[config.mk]
export PLATFORM = ihp-sg13g2
export DESIGN_NAME = register_uart_bridge
export DESIGN_NICKNAME = d
export VERILOG_FILES = /design/src/rtl/register_uart_bridge.sv
export SDC_FILE = /design/constraint.sdc
export NUM_CORES = 1
export LEC_CHECK = 0
export BUFFER_PORTS_ARGS = -buffer_cell sg13g2_buf_2
export CAP_MARGIN = 20
export CORE_MARGIN = 20
export CORE_UTILIZATION = 50
export CTS_BUF_LIST = sg13g2_buf_8
export CTS_CLUSTER_DIAMETER = 150
export CTS_CLUSTER_SIZE = 4
export DETAILED_ROUTE_END_ITERATION = 6
export GPL_ROUTABILITY_DRIVEN = 1
export PLACE_DENSITY = 0.76
export SYNTH_ARGS = -nofsm -noshare
export SYNTH_HDL_FRONTEND = slang
export SYNTH_SLANG_ARGS = --single-unit
[constraint.sdc]
create_clock -name ipClk -period 2.5 [get_ports ipClk]
set_input_delay 0.5 -clock ipClk [delete_from_list [all_inputs] [get_ports ipClk]]
set_output_delay 0.5 -clock ipClk [all_outputs]
set_load 0.05 [all_outputs]
[src/rtl/register_uart_bridge.sv]
// UART byte-stream to register-block command bridge (read 0x01 ADDR, write 0x02 ADDR D0..D3).
// Optional inter-byte timeout is built when REGISTER_UART_BRIDGE_TIMEOUT_EN is defined.
module register_uart_bridge #(
  parameter int unsigned TIMEOUT_CYCLES = 50000
) (
  input  logic        ipClk,
  input  logic        ipReset,
  input  logic [7:0]  ipRxData,
  input  logic        ipRxValid,
  output logic [7:0]  opTxData,
  output logic        opTxValid,
  input  logic        ipTxReady,
  output logic [7:0]  opAddress,
  output logic [31:0] opWrData,
  output logic        opWrEnable,
  input  logic [31:0] ipRdData,
  output logic        opError
);

  localparam logic [7:0] CMD_READ  = 8'h01;
  localparam logic [7:0] CMD_WRITE = 8'h02;
  localparam logic [7:0] RSP_ERR   = 8'hEE;
  localparam logic [7:0] RSP_ACK   = 8'hA5;

  typedef enum logic [2:0] {
    S_IDLE, S_ADDR, S_WDATA, S_WRITE, S_RD_ADDR, S_RD_WAIT, S_RD_CAP, S_TX
  } state_t;

  // A zero timeout would expire on entry to ADDR, which is never intended.
  if (TIMEOUT_CYCLES == 0) begin : g_bad_timeout
    $error("TIMEOUT_CYCLES must be nonzero");
  end

  state_t      state_q, state_d;
  logic        is_wr_q, is_wr_d;
  logic [1:0]  byte_cnt_q, byte_cnt_d;
  logic [7:0]  addr_q, addr_d;
  logic [31:0] wr_data_q, wr_data_d;
  logic        wr_en_q, wr_en_d;
  logic [31:0] tx_shift_q, tx_shift_d;
  logic [2:0]  tx_cnt_q, tx_cnt_d;
  logic        tx_valid_q, tx_valid_d;
  logic        error_q, error_d;

`ifdef REGISTER_UART_BRIDGE_TIMEOUT_EN
  localparam int unsigned TW = $clog2(TIMEOUT_CYCLES + 1);
  logic [TW-1:0] tmo_q, tmo_d;
  logic          tmo_hit;
  assign tmo_hit = (tmo_q == TW'(TIMEOUT_CYCLES - 1));
`endif

  // Next-state and registered-output logic.
  always_comb begin
    state_d    = state_q;
    is_wr_d    = is_wr_q;
    byte_cnt_d = byte_cnt_q;
    addr_d     = addr_q;
    wr_data_d  = wr_data_q;
    wr_en_d    = 1'b0;
    tx_shift_d = tx_shift_q;
    tx_cnt_d   = tx_cnt_q;
    tx_valid_d = tx_valid_q;
    error_d    = 1'b0;
`ifdef REGISTER_UART_BRIDGE_TIMEOUT_EN
    tmo_d      = '0;
`endif
    case (state_q)
      S_IDLE: begin
        if (ipRxValid) begin
          if (ipRxData == CMD_READ || ipRxData == CMD_WRITE) begin
            is_wr_d = (ipRxData == CMD_WRITE);
            state_d = S_ADDR;
          end else begin
            tx_shift_d = {24'h0, RSP_ERR};
            tx_cnt_d   = 3'd1;
            tx_valid_d = 1'b1;
            error_d    = 1'b1;
            state_d    = S_TX;
          end
        end
      end
      S_ADDR: begin
        if (ipRxValid) begin
          addr_d     = ipRxData;
          byte_cnt_d = 2'd0;
          state_d    = is_wr_q ? S_WDATA : S_RD_ADDR;
        end
`ifdef REGISTER_UART_BRIDGE_TIMEOUT_EN
        else if (tmo_hit) begin
          error_d = 1'b1;
          state_d = S_IDLE;
        end else begin
          tmo_d = tmo_q + TW'(1);
        end
`endif
      end
      S_WDATA: begin
        if (ipRxValid) begin
          wr_data_d[{byte_cnt_q, 3'b000} +: 8] = ipRxData;
          byte_cnt_d = byte_cnt_q + 2'd1;
          if (byte_cnt_q == 2'd3) begin
            wr_en_d = 1'b1;
            state_d = S_WRITE;
          end
        end
`ifdef REGISTER_UART_BRIDGE_TIMEOUT_EN
        else if (tmo_hit) begin
          error_d = 1'b1;
          state_d = S_IDLE;
        end else begin
          tmo_d = tmo_q + TW'(1);
        end
`endif
      end
      S_WRITE: begin
        tx_shift_d = {24'h0, RSP_ACK};
        tx_cnt_d   = 3'd1;
        tx_valid_d = 1'b1;
        state_d    = S_TX;
      end
      S_RD_ADDR: state_d = S_RD_WAIT;
      S_RD_WAIT: state_d = S_RD_CAP;
      S_RD_CAP: begin
        tx_shift_d = ipRdData;
        tx_cnt_d   = 3'd4;
        tx_valid_d = 1'b1;
        state_d    = S_TX;
      end
      S_TX: begin
        if (tx_valid_q && ipTxReady) begin
          tx_shift_d = {8'h0, tx_shift_q[31:8]};
          tx_cnt_d   = tx_cnt_q - 3'd1;
          if (tx_cnt_q == 3'd1) begin
            tx_valid_d = 1'b0;
            state_d    = S_IDLE;
          end
        end
      end
      default: state_d = S_IDLE;
    endcase
  end

  always_ff @(posedge ipClk or posedge ipReset) begin
    if (ipReset) begin
      state_q    <= S_IDLE;
      is_wr_q    <= 1'b0;
      byte_cnt_q <= 2'd0;
      addr_q     <= 8'h0;
      wr_data_q  <= 32'h0;
      wr_en_q    <= 1'b0;
      tx_shift_q <= 32'h0;
      tx_cnt_q   <= 3'd0;
      tx_valid_q <= 1'b0;
      error_q    <= 1'b0;
`ifdef REGISTER_UART_BRIDGE_TIMEOUT_EN
      tmo_q      <= '0;
`endif
    end else begin
      state_q    <= state_d;
      is_wr_q    <= is_wr_d;
      byte_cnt_q <= byte_cnt_d;
      addr_q     <= addr_d;
      wr_data_q  <= wr_data_d;
      wr_en_q    <= wr_en_d;
      tx_shift_q <= tx_shift_d;
      tx_cnt_q   <= tx_cnt_d;
      tx_valid_q <= tx_valid_d;
      error_q    <= error_d;
`ifdef REGISTER_UART_BRIDGE_TIMEOUT_EN
      tmo_q      <= tmo_d;
`endif
    end
  end

  assign opTxData   = tx_shift_q[7:0];
  assign opTxValid  = tx_valid_q;
  assign opAddress  = addr_q;
  assign opWrData   = wr_data_q;
  assign opWrEnable = wr_en_q;
  assign opError    = error_q;

endmodule

# == After elaboration in Yosys (flattened, before gate mapping) ==
# Cells that the tools add are included.
# classes
add_sub_neg,3
mul,0
div_mod_pow,0
n_lt_le_gt_ge,0
eq_ne,18
shifts,2
mux,32
bitwise,0
n_reduce_logical,14
# ops
cell,n
$pmux W32 S4,1
$mux W32,3
$mux W3,11
$bwmux W32,1
$shift A8 B7 Y32 const A,1
$shiftx A8 B7 Y32,1
$pmux W3 S7,1
$ne A2 B2 Y1 const B,7
$eq A3 B3 Y1 const B,4
$pmux W3 S4,1
$mux W1,10
$eq A8 B1 Y1 const B,1
$eq A8 B2 Y1 const B,1
$neg A5 Y7,1
$eq A3 B1 Y1 const B,2
$eq A3 B2 Y1 const B,2
$reduce_and A3 Y1,2
$reduce_and A6 Y1,1
$reduce_and A5 Y1,1
$mux W2,2
$pmux W2 S2,1
$reduce_and A2 Y1,2
$reduce_and A4 Y1,1
$reduce_bool A4 Y1,1
10 further kinds,10
# totals
ff_bits,84
latchBits,0
ramBits,0
rom_bits,0
output_inout_bits,51
elab_cells,79
n_memories,0

# == Depth between registers and ports, before layout ==
# Gate-level depths: netlist of the first run.
# logic_depth
word_depth,5
depth_mapped,8

# == Worst setup path after synthesis of the first run ==
# No wires, ideal clock.
# synth_timing
path_type,input-to-reg
startpoint,in ipRxValid
endpoint,reg wr_data_q[0] (netlist: opWrData[0])
setup_time_ps,123
arrival_ps,1245
required_ps,2377
setup_slack_ps,1132
cell_stages,4
path_cell_list,nor2b_2 -> nand2_2 -> nor4_2 -> mux2_1
# synth_between
elab_chain_len,1
# synth_lines
element,line_no,text
start: declaration,9,"input logic ipRxValid,"
$reduce_and A2 Y1 (no line),-,
end signal: assignment,163,wr_data_q <= wr_data_d;
end: declaration,38,"logic [31:0] wr_data_q, wr_data_d;"
# No other way between the ends.
# A chain may end at the register's enable or synchronous reset.

# == Worst setup path in the final report of the first run ==
# layout_timing
startpoint,reg state_q[2]
endpoint,reg tx_shift_q[28]
# layout_between
elab_chain_len,3
elab_cells_between_ends,10
classes_between,eq/ne (6); mux (1); reduce/logical (3)
# layout_lines
element,line_no,text
start: declaration,34,"state_t state_q, state_d;"
start signal: assignment,159,state_q <= state_d;
$eq A3 B3 Y1 (tied with other cells),67,case (state_q)
$reduce_bool A4 Y1 (no line) / $ne A2 B2 Y1 (equally long branches),-,
$reduce_and A4 Y1 (no line),-,
end signal: assignment,165,tx_shift_q <= tx_shift_d;
end: declaration,40,"logic [31:0] tx_shift_q, tx_shift_d;"
# Parallel ways exist; a longest one is shown, timed or not.

==> run summary, run 1 <==
chip width - 156.8 µm
count leader, synth - dfrbpq_1
syn_nets - 377
core box area - 0.01323 mm²
Cells after DPL - 436
CTS sink count - 84
critical path data arrival time - 1.85 ns
fin crit share - 69.62%
failing checks - max-fanout violations
Primary FF master, synth - dfrbpq_1
max frequency - 574.6 MHz
setup slack at placement - 0.5493 ns
post-synthesis cell type count - 28
hpwl dp - 10060 µm
crit path max-delay cell type - dfrbpq_1
Final GP Congestion - 0.5184
Cell Area, Synth - 0.006826 mm²
fin cells - 465
hold crit path type - register to register
area leader, netlist - dfrbpq_1
Area growth, synth to finish - 19.03%
Final Max Tran Viols - 0
Crit Path Class - register to register
measured slew at the worst slew-check pin - 0.5833 ns
number of H-tree levels - 4
Core Rows - 30
root buffer cell - buf_8
drt drc - 0
Metal3 WL post-DR - 6054 µm
well tap count - 0
Hold Startpoint - tx_shift_q[1]
Ys Warns - 1
crit path max fanout - 8
total track usage - 7.230%
Power Dens Cells - 640.9 mW/mm²
Final Hold Slack - 0.2802 ns
layout cell share with drive strength beyond 1 - 25.59%
P_leak - 368.7 nW
number of post-CTS setup repair buffers - 0
area of the multi-input gates - 0.002293 mm²
CTS tree - built
fin worst setup slack - 0.7596 ns
# IOs - 95
Metal4 WL post-DR - 144 µm
Worst-Skew Late Latency - 0.23 ns
Critical Path RT - 2.61 ns
WL final - 12910 µm
initial antenna violation count - 0
total die area - 0.02460 mm²
# setup viols final - 0
Post-synth top cells - dfrbpq_1, mux2_1, o21ai_1, a22oi_1, nand2_1
Synth top area share - 60.30%
max cap viols - 0
WL/cell - 27.75 µm
vias per cell - 6.183
Setup crit start kind - register
Syn Area/Cell - 20.50 µm²
Post-Syn Instances - 333
Pre-antenna DRT Iters - 4
crit path launch - state_q[2]
#FFs+latches synth - 84
ant diodes - 0
RSZ-0062 raised after global routing - false
CP peak stage delay - 0.23 ns
I/O Buffers - 94
Period minus WS final - 1.740 ns
Fin Setup TNS - 0 ns
CP cell instances - buf_1 -> and2_1 -> a21oi_1 -> o21ai_1 -> buf_1 -> buf_1 -> buf_1 -> a22oi_1 -> inv_1
final count of hold timing violations - 0
Longest Clk Path Bufs - 2
global-route wire length before repair - 19810 µm
Starting Density - 51.60%
r2r startpoint - state_q[2]
Slew headroom - 76.74%
residual overflow from global routing - 0
vias in the first global route - 3000
Final nets - 499
Chip Height - 156.8 µm
cts repair resizes - 0
hold_buf cts - 0
top cells by area, synth - dfrbpq_1, mux2_1, o21ai_1
Metal2 wire length - 6707 µm
ANT nets after route - 0
clock-pin slew of the registers on the worst-case setup and hold paths - 0.03 ns
endpoint type of the worst setup path - register
via count - 2875
1st-iter DRT viols - 168
max-fanout violation count - 1
sequential area share after synthesis - 60.30%
pin count of the biggest net entering global routing - 17
fillcell total - 678
Seq. cell area - 0.004115 mm²
maximum vdd drop - 0.007304 V
Inserted Clock Buffers - 17
run status - finished with violations
Worst Skew - 0.003473 ns
Most Frequent Cell on Critical Path - buf_1
## flip-flops by register name, summed over array words and instances (netlist names), 2 cells and up
register and count:
state_q 3, opWrData 32, byte_cnt_q 2, tx_shift_q 32, tx_cnt_q 3, opAddress 8
## path summary, 6_finish.rpt
path,endpoint,slack (ns),cells after the start
hold / removal,tx_shift_q[1],0.28,2
setup reg to reg,tx_shift_q[28],0.76,9
hold reg to reg,tx_shift_q[1],0.28,2
min in group asynchronous,opAddress[3],0.64,2
setup / recovery,tx_shift_q[28],0.76,9
max in group asynchronous,byte_cnt_q[1],1.23,5
## stage by stage
| step | utilization, % | total power (W) | cell area, µm² |
|---|---|---|---|
| after global placement | 57.90 | 0.004330 | 7659 |
| after global routing | 61.43 | 0.005455 | 8125 |
| after CTS | 61.43 | 0.005241 | 8125 |
| final | 61.43 | 0.005207 | 8125 |
| after detailed placement | 57.90 | 0.004374 | 7659 |
| after floorplan | - | 0.003983 | 6826 |
## worst max-delay path, delay by kind of cell (launching register included)
kind,cells,cell delay [ns]
AOI/OAI and AO/OA,3,0.44
buffers and inverters,5,0.77
DFF,1,0.23
and+or+nand+nor,1,0.19
## power by group
part           switching (W)  total (W)  internal (W)
combinational        0.00107    0.00162      0.000551
sequential          0.000188    0.00273       0.00254
clock               0.000352   0.000861      0.000509
## per-layer routing
metal	track usage (%)	part of all wire [%]	vias to the layer above
Metal1	-	-	1496
Metal4	0	1.1	0
Metal2	17.83	52	1341
Metal3	11.78	47	38
Metal5	0	0	-
## cell type report
| type | count | share of cell area [%] |
|---|---|---|
| clock inverters | 12 | 0.8039 |
| inverters | 22 | 1.474 |
| flip-flops and latches | 84 | 50.65 |
| multi-input cells | 198 | 28.23 |
| clock buffers | 17 | 4.935 |
| repair buffers | 132 | 13.91 |
## cell families (layout without fill, tap and decap cells)
group	count (synthesis)	count (layout)	share of synthesized area (%)
AO/OA/AOI/OAI	84	84	12.83
flip-flops	84	84	60.30
AND/OR/NAND/NOR	70	70	9.225
buffers and inverters	51	183	6.115
multiplexers	41	41	10.90
XOR/XNOR	3	3	0.6380
## cell usage in the layout (no fill, tap or decap)
master / instances
nand2_2: 1
a21o_1: 4
nand2b_1: 4
nor3_1: 6
nor2_2: 2
nand4_1: 2
nor4_2: 3
o21ai_1: 30
nand3_1: 6
xor2_1: 2
nor2_1: 10
a221oi_1: 10
a22oi_1: 25
mux2_1: 41
inv_1: 34
and2_1: 7
buf_1: 37
nand2_1: 24
nor4_1: 1
nor2b_2: 1
a21oi_1: 15
buf_8: 17
nand3b_1: 1
dfrbpq_1: 84
xnor2_1: 1
buf_2: 95
nor2b_1: 2
(Power assumes the default switching activity.)
==> run 2, diff against run 1 <==
--- a/config.mk
+++ b/config.mk
@@ -5,6 +5,7 @@
 export SDC_FILE = /design/constraint.sdc
 export NUM_CORES = 1
 export LEC_CHECK = 0
+export ABC_AREA = 1
 export BUFFER_PORTS_ARGS = -buffer_cell sg13g2_buf_2
 export CAP_MARGIN = 20
 export CORE_MARGIN = 20
@@ -14,7 +15,7 @@
 export CTS_CLUSTER_SIZE = 4
 export DETAILED_ROUTE_END_ITERATION = 6
 export GPL_ROUTABILITY_DRIVEN = 1
-export PLACE_DENSITY = 0.76
+export PLACE_DENSITY = 0.79
 export SYNTH_ARGS = -nofsm -noshare
 export SYNTH_HDL_FRONTEND = slang
 export SYNTH_SLANG_ARGS = --single-unit
==> constraint.sdc (replaced) <==
create_clock -name ipClk -period 1.5 [get_ports ipClk]
set_input_delay 0.3 -clock ipClk [delete_from_list [all_inputs] [get_ports ipClk]]
set_output_delay 0.3 -clock ipClk [all_outputs]
set_load 0.05 [all_outputs]
==> run summary, run 2 <==
most common cell after layout, fill and taps aside - buf_2
CTS sink count - 84 (unchanged)
Post-Syn Instances - 406 (+22%)
area leader, netlist - dfrbpq_1
Metal2 wire length - 7731 µm (+15%)
Syn Area/Cell - 17.50 µm² (-15%)
WL/cell - 25.24 µm (-9.1%)
vias per cell - 5.852 (-5.4%)
Inserted Clock Buffers - 17 (unchanged)
most frequent cells in the layout - buf_2, dfrbpq_1, o21ai_1, nand2_1, inv_1
Worst Reg2Reg Path Length in Cells - 8 (-1)
combinational power share - 34.4% (+3.3 points)
Post-synth top cells - dfrbpq_1, o21ai_1, nand2_1, nand2_2, inv_1
Worst-Skew Late Latency - 0.23 ns (about the same)
CP cell instances - nand2_2 -> nand2_1 -> nor2_1 -> nor2_2 -> nand2_2 -> buf_2 -> buf_2 -> o21ai_1
Slew headroom - 88.47% (+12 points)
top cells by area, synth - dfrbpq_1, o21ai_1, nand2_1
1st-iter DRT viols - 193 (+15%)
well tap count - 0 (unchanged)
fin crit share - 89.59% (+20 points)
Area growth, synth to finish - 17.50%
switching part of the total power - 33.78% (+2.9 points)
Longest Clk Path Bufs - 2 (unchanged)
cts repair resizes - 0 (unchanged)
Chip Height - 159.2 µm (+1.5%)
ANT nets after route - 0 (unchanged)
max-fanout violation count - 1 (unchanged)
Primary FF master, synth - dfrbpq_1
Metal3 WL post-DR - 5669 µm (-6.4%)
Reg2Reg Setup Slack - 0.16 ns (-0.60 ns)
# IOs - 95 (unchanged)
drt drc - 0 (unchanged)
max cap viols - 0 (unchanged)
Worst Skew - 0.002247 ns (-0.001226 ns)
Crit. path cell count - 8 (-1)
Final GP Congestion - 0.5198 (+0.27%)
Critical Path RT - 1.59 ns (-1.02 ns)
Synth top area share - 57.94% (-2.4 points)
Cell Int Power - 0.006129 W (+70%)
Final Hold Slack - 0.2442 ns (-0.03598 ns)
clock-pin slew of the registers on the worst-case setup and hold paths - 0.03 ns (about the same)
Pre-antenna DRT Iters - 4 (unchanged)
vias in the first global route - 3220 (+7.3%)
Final nets - 580 (+16%)
Starting Density - 52.83% (+1.2 points)
Final Max Tran Viols - 0 (unchanged)
total track usage - 7.486% (+0.26 points)
root buffer cell - buf_8
critical path data arrival time - 1.44 ns (-0.41 ns)
RSZ-0062 raised after global routing - false
Power Dens Cells - 1109 mW/mm² (+73%)
crit path buf inv count - 2 (-3)
number of post-CTS setup repair buffers - 0 (unchanged)
clock group share of total power - 15.4% (-1.1 points)
delay-heaviest family, CP - simple AND/OR/NAND/NOR gates
maximum vdd drop - 0.01222 V (+67%)
WL final - 13780 µm (+6.8%)
crit path max fanout - 8 (unchanged)
Cell Area, Synth - 0.007103 mm² (+4.1%)
pin count of the biggest net entering global routing - 17 (unchanged)
chip width - 159.2 µm (+1.5%)
Net Switching - 0.003126 W (+95%)
r2r startpoint - state_q[0]
Period minus WS final - 1.344 ns (-0.3966 ns)
r2r endpoint - tx_shift_q[19]
# setup viols final - 0 (unchanged)
P_leak - 367.8 nW (-0.25%)
hpwl dp - 10870 µm (+8.1%)
number of H-tree levels - 4 (unchanged)
ant diodes - 0 (unchanged)
run status - finished with violations
failing checks - max-fanout violations
crit path max-delay cell type - dfrbpq_1
Hold Startpoint - ipRdData[30]
max frequency - 744.1 MHz (+30%)
Ys Warns - 1 (unchanged)
Fin Setup TNS - 0 ns (unchanged)
Setup crit start kind - register
residual overflow from global routing - 0 (unchanged)
core box area - 0.01344 mm² (+1.6%)
global-route wire length before repair - 21430 µm (+8.2%)
Metal4 WL post-DR - 377 µm (+160%)
endpoint type of the worst setup path - register
hold_buf cts - 0 (unchanged)
final count of hold timing violations - 0 (unchanged)
layout cell share with drive strength beyond 1 - 30.59% (+5.0 points)
Post-DP Area - 0.007880 mm² (+2.9%)
Crit Path Class - register to register
I/O Buffers - 94 (unchanged)
measured slew at the worst slew-check pin - 0.2890 ns (-0.2943 ns)
initial antenna violation count - 0 (unchanged)
total die area - 0.02534 mm² (+3.0%)
sequential area share after synthesis - 57.94% (-2.4 points)
hold crit path type - input pin to register
Hold Path End - tx_shift_q[30]
count leader, synth - dfrbpq_1
Core Rows - 30 (unchanged)
worst hold path depth - 3 (+1)
post-synthesis cell type count - 25 (-11%)
Final Instance Area - 0.008346 mm² (+2.7%)
CTS tree - built
syn_nets - 450 (+19%)
CP peak stage delay - 0.30 ns (+0.07 ns)
#FFs+latches synth - 84 (unchanged)
Flop pwr share - 50.2% (-2.2 points)
via count - 3195 (+11%)
[run 2: cell types whose count changed in the layout (fill, tap and decap cells not counted), sizes merged, moves of 4 or more]
cell / previous run / this run
buf: 149 / 158
nor2: 12 / 24
nor3: 6 / 2
nand2: 25 / 103
a221oi: 10 / 0
nor4: 4 / 0
a21o: 4 / 0
inv: 34 / 43
mux2: 41 / 0
nand3: 6 / 11
and2: 7 / 3
o21ai: 30 / 74
[run 2: cells by family after synthesis]
kind of cell	synth area share (%)
buffers and inverters	9.145
flip-flops	57.94
XOR/XNOR	0.4087
AND/OR/NAND/NOR	18.16
AO/OA/AOI/OAI	14.35
[run 2: stage by stage]
| stage | std cells | setup slack (ns) | util, % | total power (W) |
|---|---|---|---|---|
| 3_5_place_dp | 517 | 0.1094 | 58.61 | 0.007855 |
| 6_report | 546 | 0.1562 | 62.08 | 0.009255 |
| 3_3_place_gp | 517 | 0.1520 | 58.61 | 0.007763 |
| 5_1_grt | 546 | 0.002696 | 62.08 | 0.009723 |
| 2_1_floorplan | 406 | 0.2602 | - | 0.007460 |
| 4_1_cts | 546 | 0.1417 | 62.08 | 0.009301 |
[run 2: how the worst max path moves through the flow]
stage                 from        endpoint  slack (ns)
2_1_floorplan      ipReset   byte_cnt_q[0]        0.26
3_3_place_gp   ipRxData[7]  tx_shift_q[27]        0.15
3_5_place_dp   ipRxData[7]  tx_shift_q[25]        0.11
4_1_cts         state_q[0]  tx_shift_q[19]        0.14
5_1_grt         state_q[0]  tx_shift_q[19]       0.003
6_report        state_q[0]  tx_shift_q[19]        0.16
[run 2: layout make-up]
class	count	area [µm²]
clock inverters	12	65.32
clock buffers	17	401.0
inverters	31	179.6
fillers	713	5098
flip-flops and latches	84	4115
multi-input cells	261	2339
repair buffers	141	1246
[run 2: tightest hold or removal path: cells and delay by family]
family | cells | cell delay [ns]
buf+inv | 2 | 0.09
compound gates | 1 | 0.05
[run 2: power by group through the flow]
stage / Sequential, W / Clock [W] / Combinational (W)
after detailed placement: 0.00467 / 0 / 0.00319
final: 0.00465 / 0.00142 / 0.00319
after global placement: 0.00466 / 0 / 0.00311
after floorplan: 0.00524 / 0 / 0.00222
after CTS: 0.00465 / 0.00145 / 0.00320
after global routing: 0.00471 / 0.00153 / 0.00348
[run 2: metal layers]
layer | GRT usage, % | up-vias | share of wire (%)
Metal4 | 0 | 2 | 2.7
Metal1 | - | 1667 | -
Metal5 | 0 | - | 0.015
Metal3 | 11.19 | 62 | 41
Metal2 | 19.79 | 1464 | 56
==> run 3, diff against run 2 <==
--- a/config.mk
+++ b/config.mk
@@ -15,7 +15,8 @@
 export CTS_CLUSTER_SIZE = 4
 export DETAILED_ROUTE_END_ITERATION = 6
 export GPL_ROUTABILITY_DRIVEN = 1
-export PLACE_DENSITY = 0.79
+export PLACE_DENSITY = 0.87
+export SKIP_LAST_GASP = 1
 export SYNTH_ARGS = -nofsm -noshare
 export SYNTH_HDL_FRONTEND = slang
 export SYNTH_SLANG_ARGS = --single-unit
==> run summary, run 3 (synthesized netlist as in run 2, its figures left out) <==
Fin Setup TNS - 0 ns (unchanged)
Cells after DPL - 517 (unchanged)
failing checks - max-fanout violations
core box area - 0.01344 mm² (unchanged)
Starting Density - 52.83% (unchanged)
total die area - 0.02534 mm² (unchanged)
drt drc - 0 (unchanged)
crit path max fanout - 8 (unchanged)
crit path launch - state_q[1]
endpoint type of the worst setup path - register
r2r endpoint - tx_shift_q[5]
root buffer cell - buf_8
Inserted Clock Buffers - 17 (unchanged)
most frequent cells in the layout - buf_2, dfrbpq_1, o21ai_1, nand2_1, inv_1
Final nets - 582 (+0.34%)
most common cell after layout, fill and taps aside - buf_2
vias per cell - 5.896 (+0.76%)
hold crit path type - input pin to register
clock-pin slew of the registers on the worst-case setup and hold paths - 0.03 ns (about the same)
Power Dens Cells - 1111 mW/mm² (+0.14%)
Critical Path RT - 1.59 ns (about the same)
CTS tree - built
Slew headroom - 90.87% (+2.4 points)
max cap viols - 0 (unchanged)
total track usage - 7.622% (+0.14 points)
chip width - 159.2 µm (unchanged)
setup slack at placement - 0.08949 ns (-0.01991 ns)
Reg2Reg Setup Slack - 0.11 ns (-0.05 ns)
Worst Skew - 0.002975 ns (+0.0007281 ns)
vias in the first global route - 3352 (+4.1%)
global-route wire length before repair - 22000 µm (+2.7%)
hold_buf cts - 0 (unchanged)
Worst-Skew Late Latency - 0.22 ns (about the same)
Longest Clk Path Bufs - 2 (unchanged)
fin worst setup slack - 0.1092 ns (-0.04695 ns)
Chip Height - 159.2 µm (unchanged)
measured slew at the worst slew-check pin - 0.2288 ns (-0.06019 ns)
r2r startpoint - state_q[1]
Area growth, synth to finish - 17.96%
Crit Path Class - register to register
# setup viols final - 0 (unchanged)
Metal3 WL post-DR - 5931 µm (+4.6%)
via count - 3231 (+1.1%)
number of H-tree levels - 4 (unchanged)
max-fanout violation count - 1 (unchanged)
layout cell share with drive strength beyond 1 - 30.66% (+0.071 points)
Period minus WS final - 1.391 ns (+0.04695 ns)
ANT nets after route - 0 (unchanged)
Worst Reg2Reg Path Length in Cells - 9 (+1)
WL final - 14310 µm (+3.9%)
Metal4 WL post-DR - 692 µm (+84%)
residual overflow from global routing - 0 (unchanged)
fin crit share - 92.72% (+3.1 points)
ant diodes - 0 (unchanged)
final count of hold timing violations - 0 (unchanged)
I/O Buffers - 94 (unchanged)
WL/cell - 26.12 µm (+3.5%)
pin count of the biggest net entering global routing - 17 (unchanged)
maximum vdd drop - 0.01749 V (+43%)
run status - finished with violations
Critical Path End - tx_shift_q[5]
Final Power - 0.009305 W (+0.53%)
well tap count - 0 (unchanged)
fin cells - 548 (+0.37%)
Final Max Tran Viols - 0 (unchanged)
Core Rows - 30 (unchanged)
hpwl dp - 11320 µm (+4.1%)
max frequency - 719.0 MHz (-3.4%)
initial antenna violation count - 0 (unchanged)
Metal2 wire length - 7690 µm (-0.53%)
1st-iter DRT viols - 218 (+13%)
CTS sink count - 84 (unchanged)
# IOs - 95 (unchanged)
P_leak - 372.8 nW (+1.4%)
Pre-antenna DRT Iters - 4 (unchanged)
RSZ-0062 raised after global routing - false
critical path data arrival time - 1.48 ns (+0.04 ns)
Setup crit start kind - register
Final GP Congestion - 0.5156 (-0.81%)
## run 3: metrics by stage
| step | utilization (%) | hold slack [ns] | cell area, µm² |
|---|---|---|---|
| CTS | 62.08 | 0.2397 | 8346 |
| global placement | 58.61 | 0.2766 | 7880 |
| global route | 62.32 | 0.2427 | 8379 |
| finish | 62.32 | 0.2519 | 8379 |
| detailed placement | 58.61 | 0.2788 | 7880 |
| floorplan | - | 0.2659 | 7105 |
## run 3: critical path: stages (launching register included)
cell	delay, ns
dfrbpq_1	0.24
inv_1	0.11
nand2_2	0.08
nor2_1	0.15
nor2_1	0.08
nor2_2	0.09
nand2_2	0.15
buf_8	0.13
buf_2	0.13
o21ai_1	0.10
## run 3: what timing repair did
action	4_1_cts	5_1_grt
setup buffers	0	2
resized for setup	0	2
hold endpoints to repair	0	0
setup endpoints to repair	0	13
## run 3: how the worst min path moves through the flow
stage | startpoint | endpoint | slack [ns] | cells after the start
floorplan | tx_shift_q[10] | tx_shift_q[10] | 0.27 | 2
global placement | tx_shift_q[13] | tx_shift_q[13] | 0.28 | 2
detailed placement | tx_shift_q[13] | tx_shift_q[13] | 0.28 | 2
CTS | ipRdData[25] | tx_shift_q[25] | 0.24 | 3
global route | ipRdData[25] | tx_shift_q[25] | 0.24 | 3
finish | ipRdData[25] | tx_shift_q[25] | 0.25 | 3
## run 3: final cells by class
class,count,area (µm²)
Clock buffer,17,401.0
Clock inverter,12,65.32
Fill cell,677,5066
Inverter,31,179.6
Multi-Input combinational cell,261,2350
Sequential cell,84,4115
Timing Repair Buffer,143,1268
## run 3: where the power goes
group | switching, W | internal (W)
Clock | 0.000565 | 0.000848
Sequential | 0.000366 | 0.00428
Combinational | 0.00223 | 0.00102
## run 3: layer usage
metal / vias up / share of wire [%] / global-route usage (%)
Metal1: 1683 / - / -
Metal2: 1459 / 54 / 19.70
Metal3: 89 / 41 / 11.43
Metal4: 0 / 4.8 / 0.3915
Metal5: - / 0 / 0
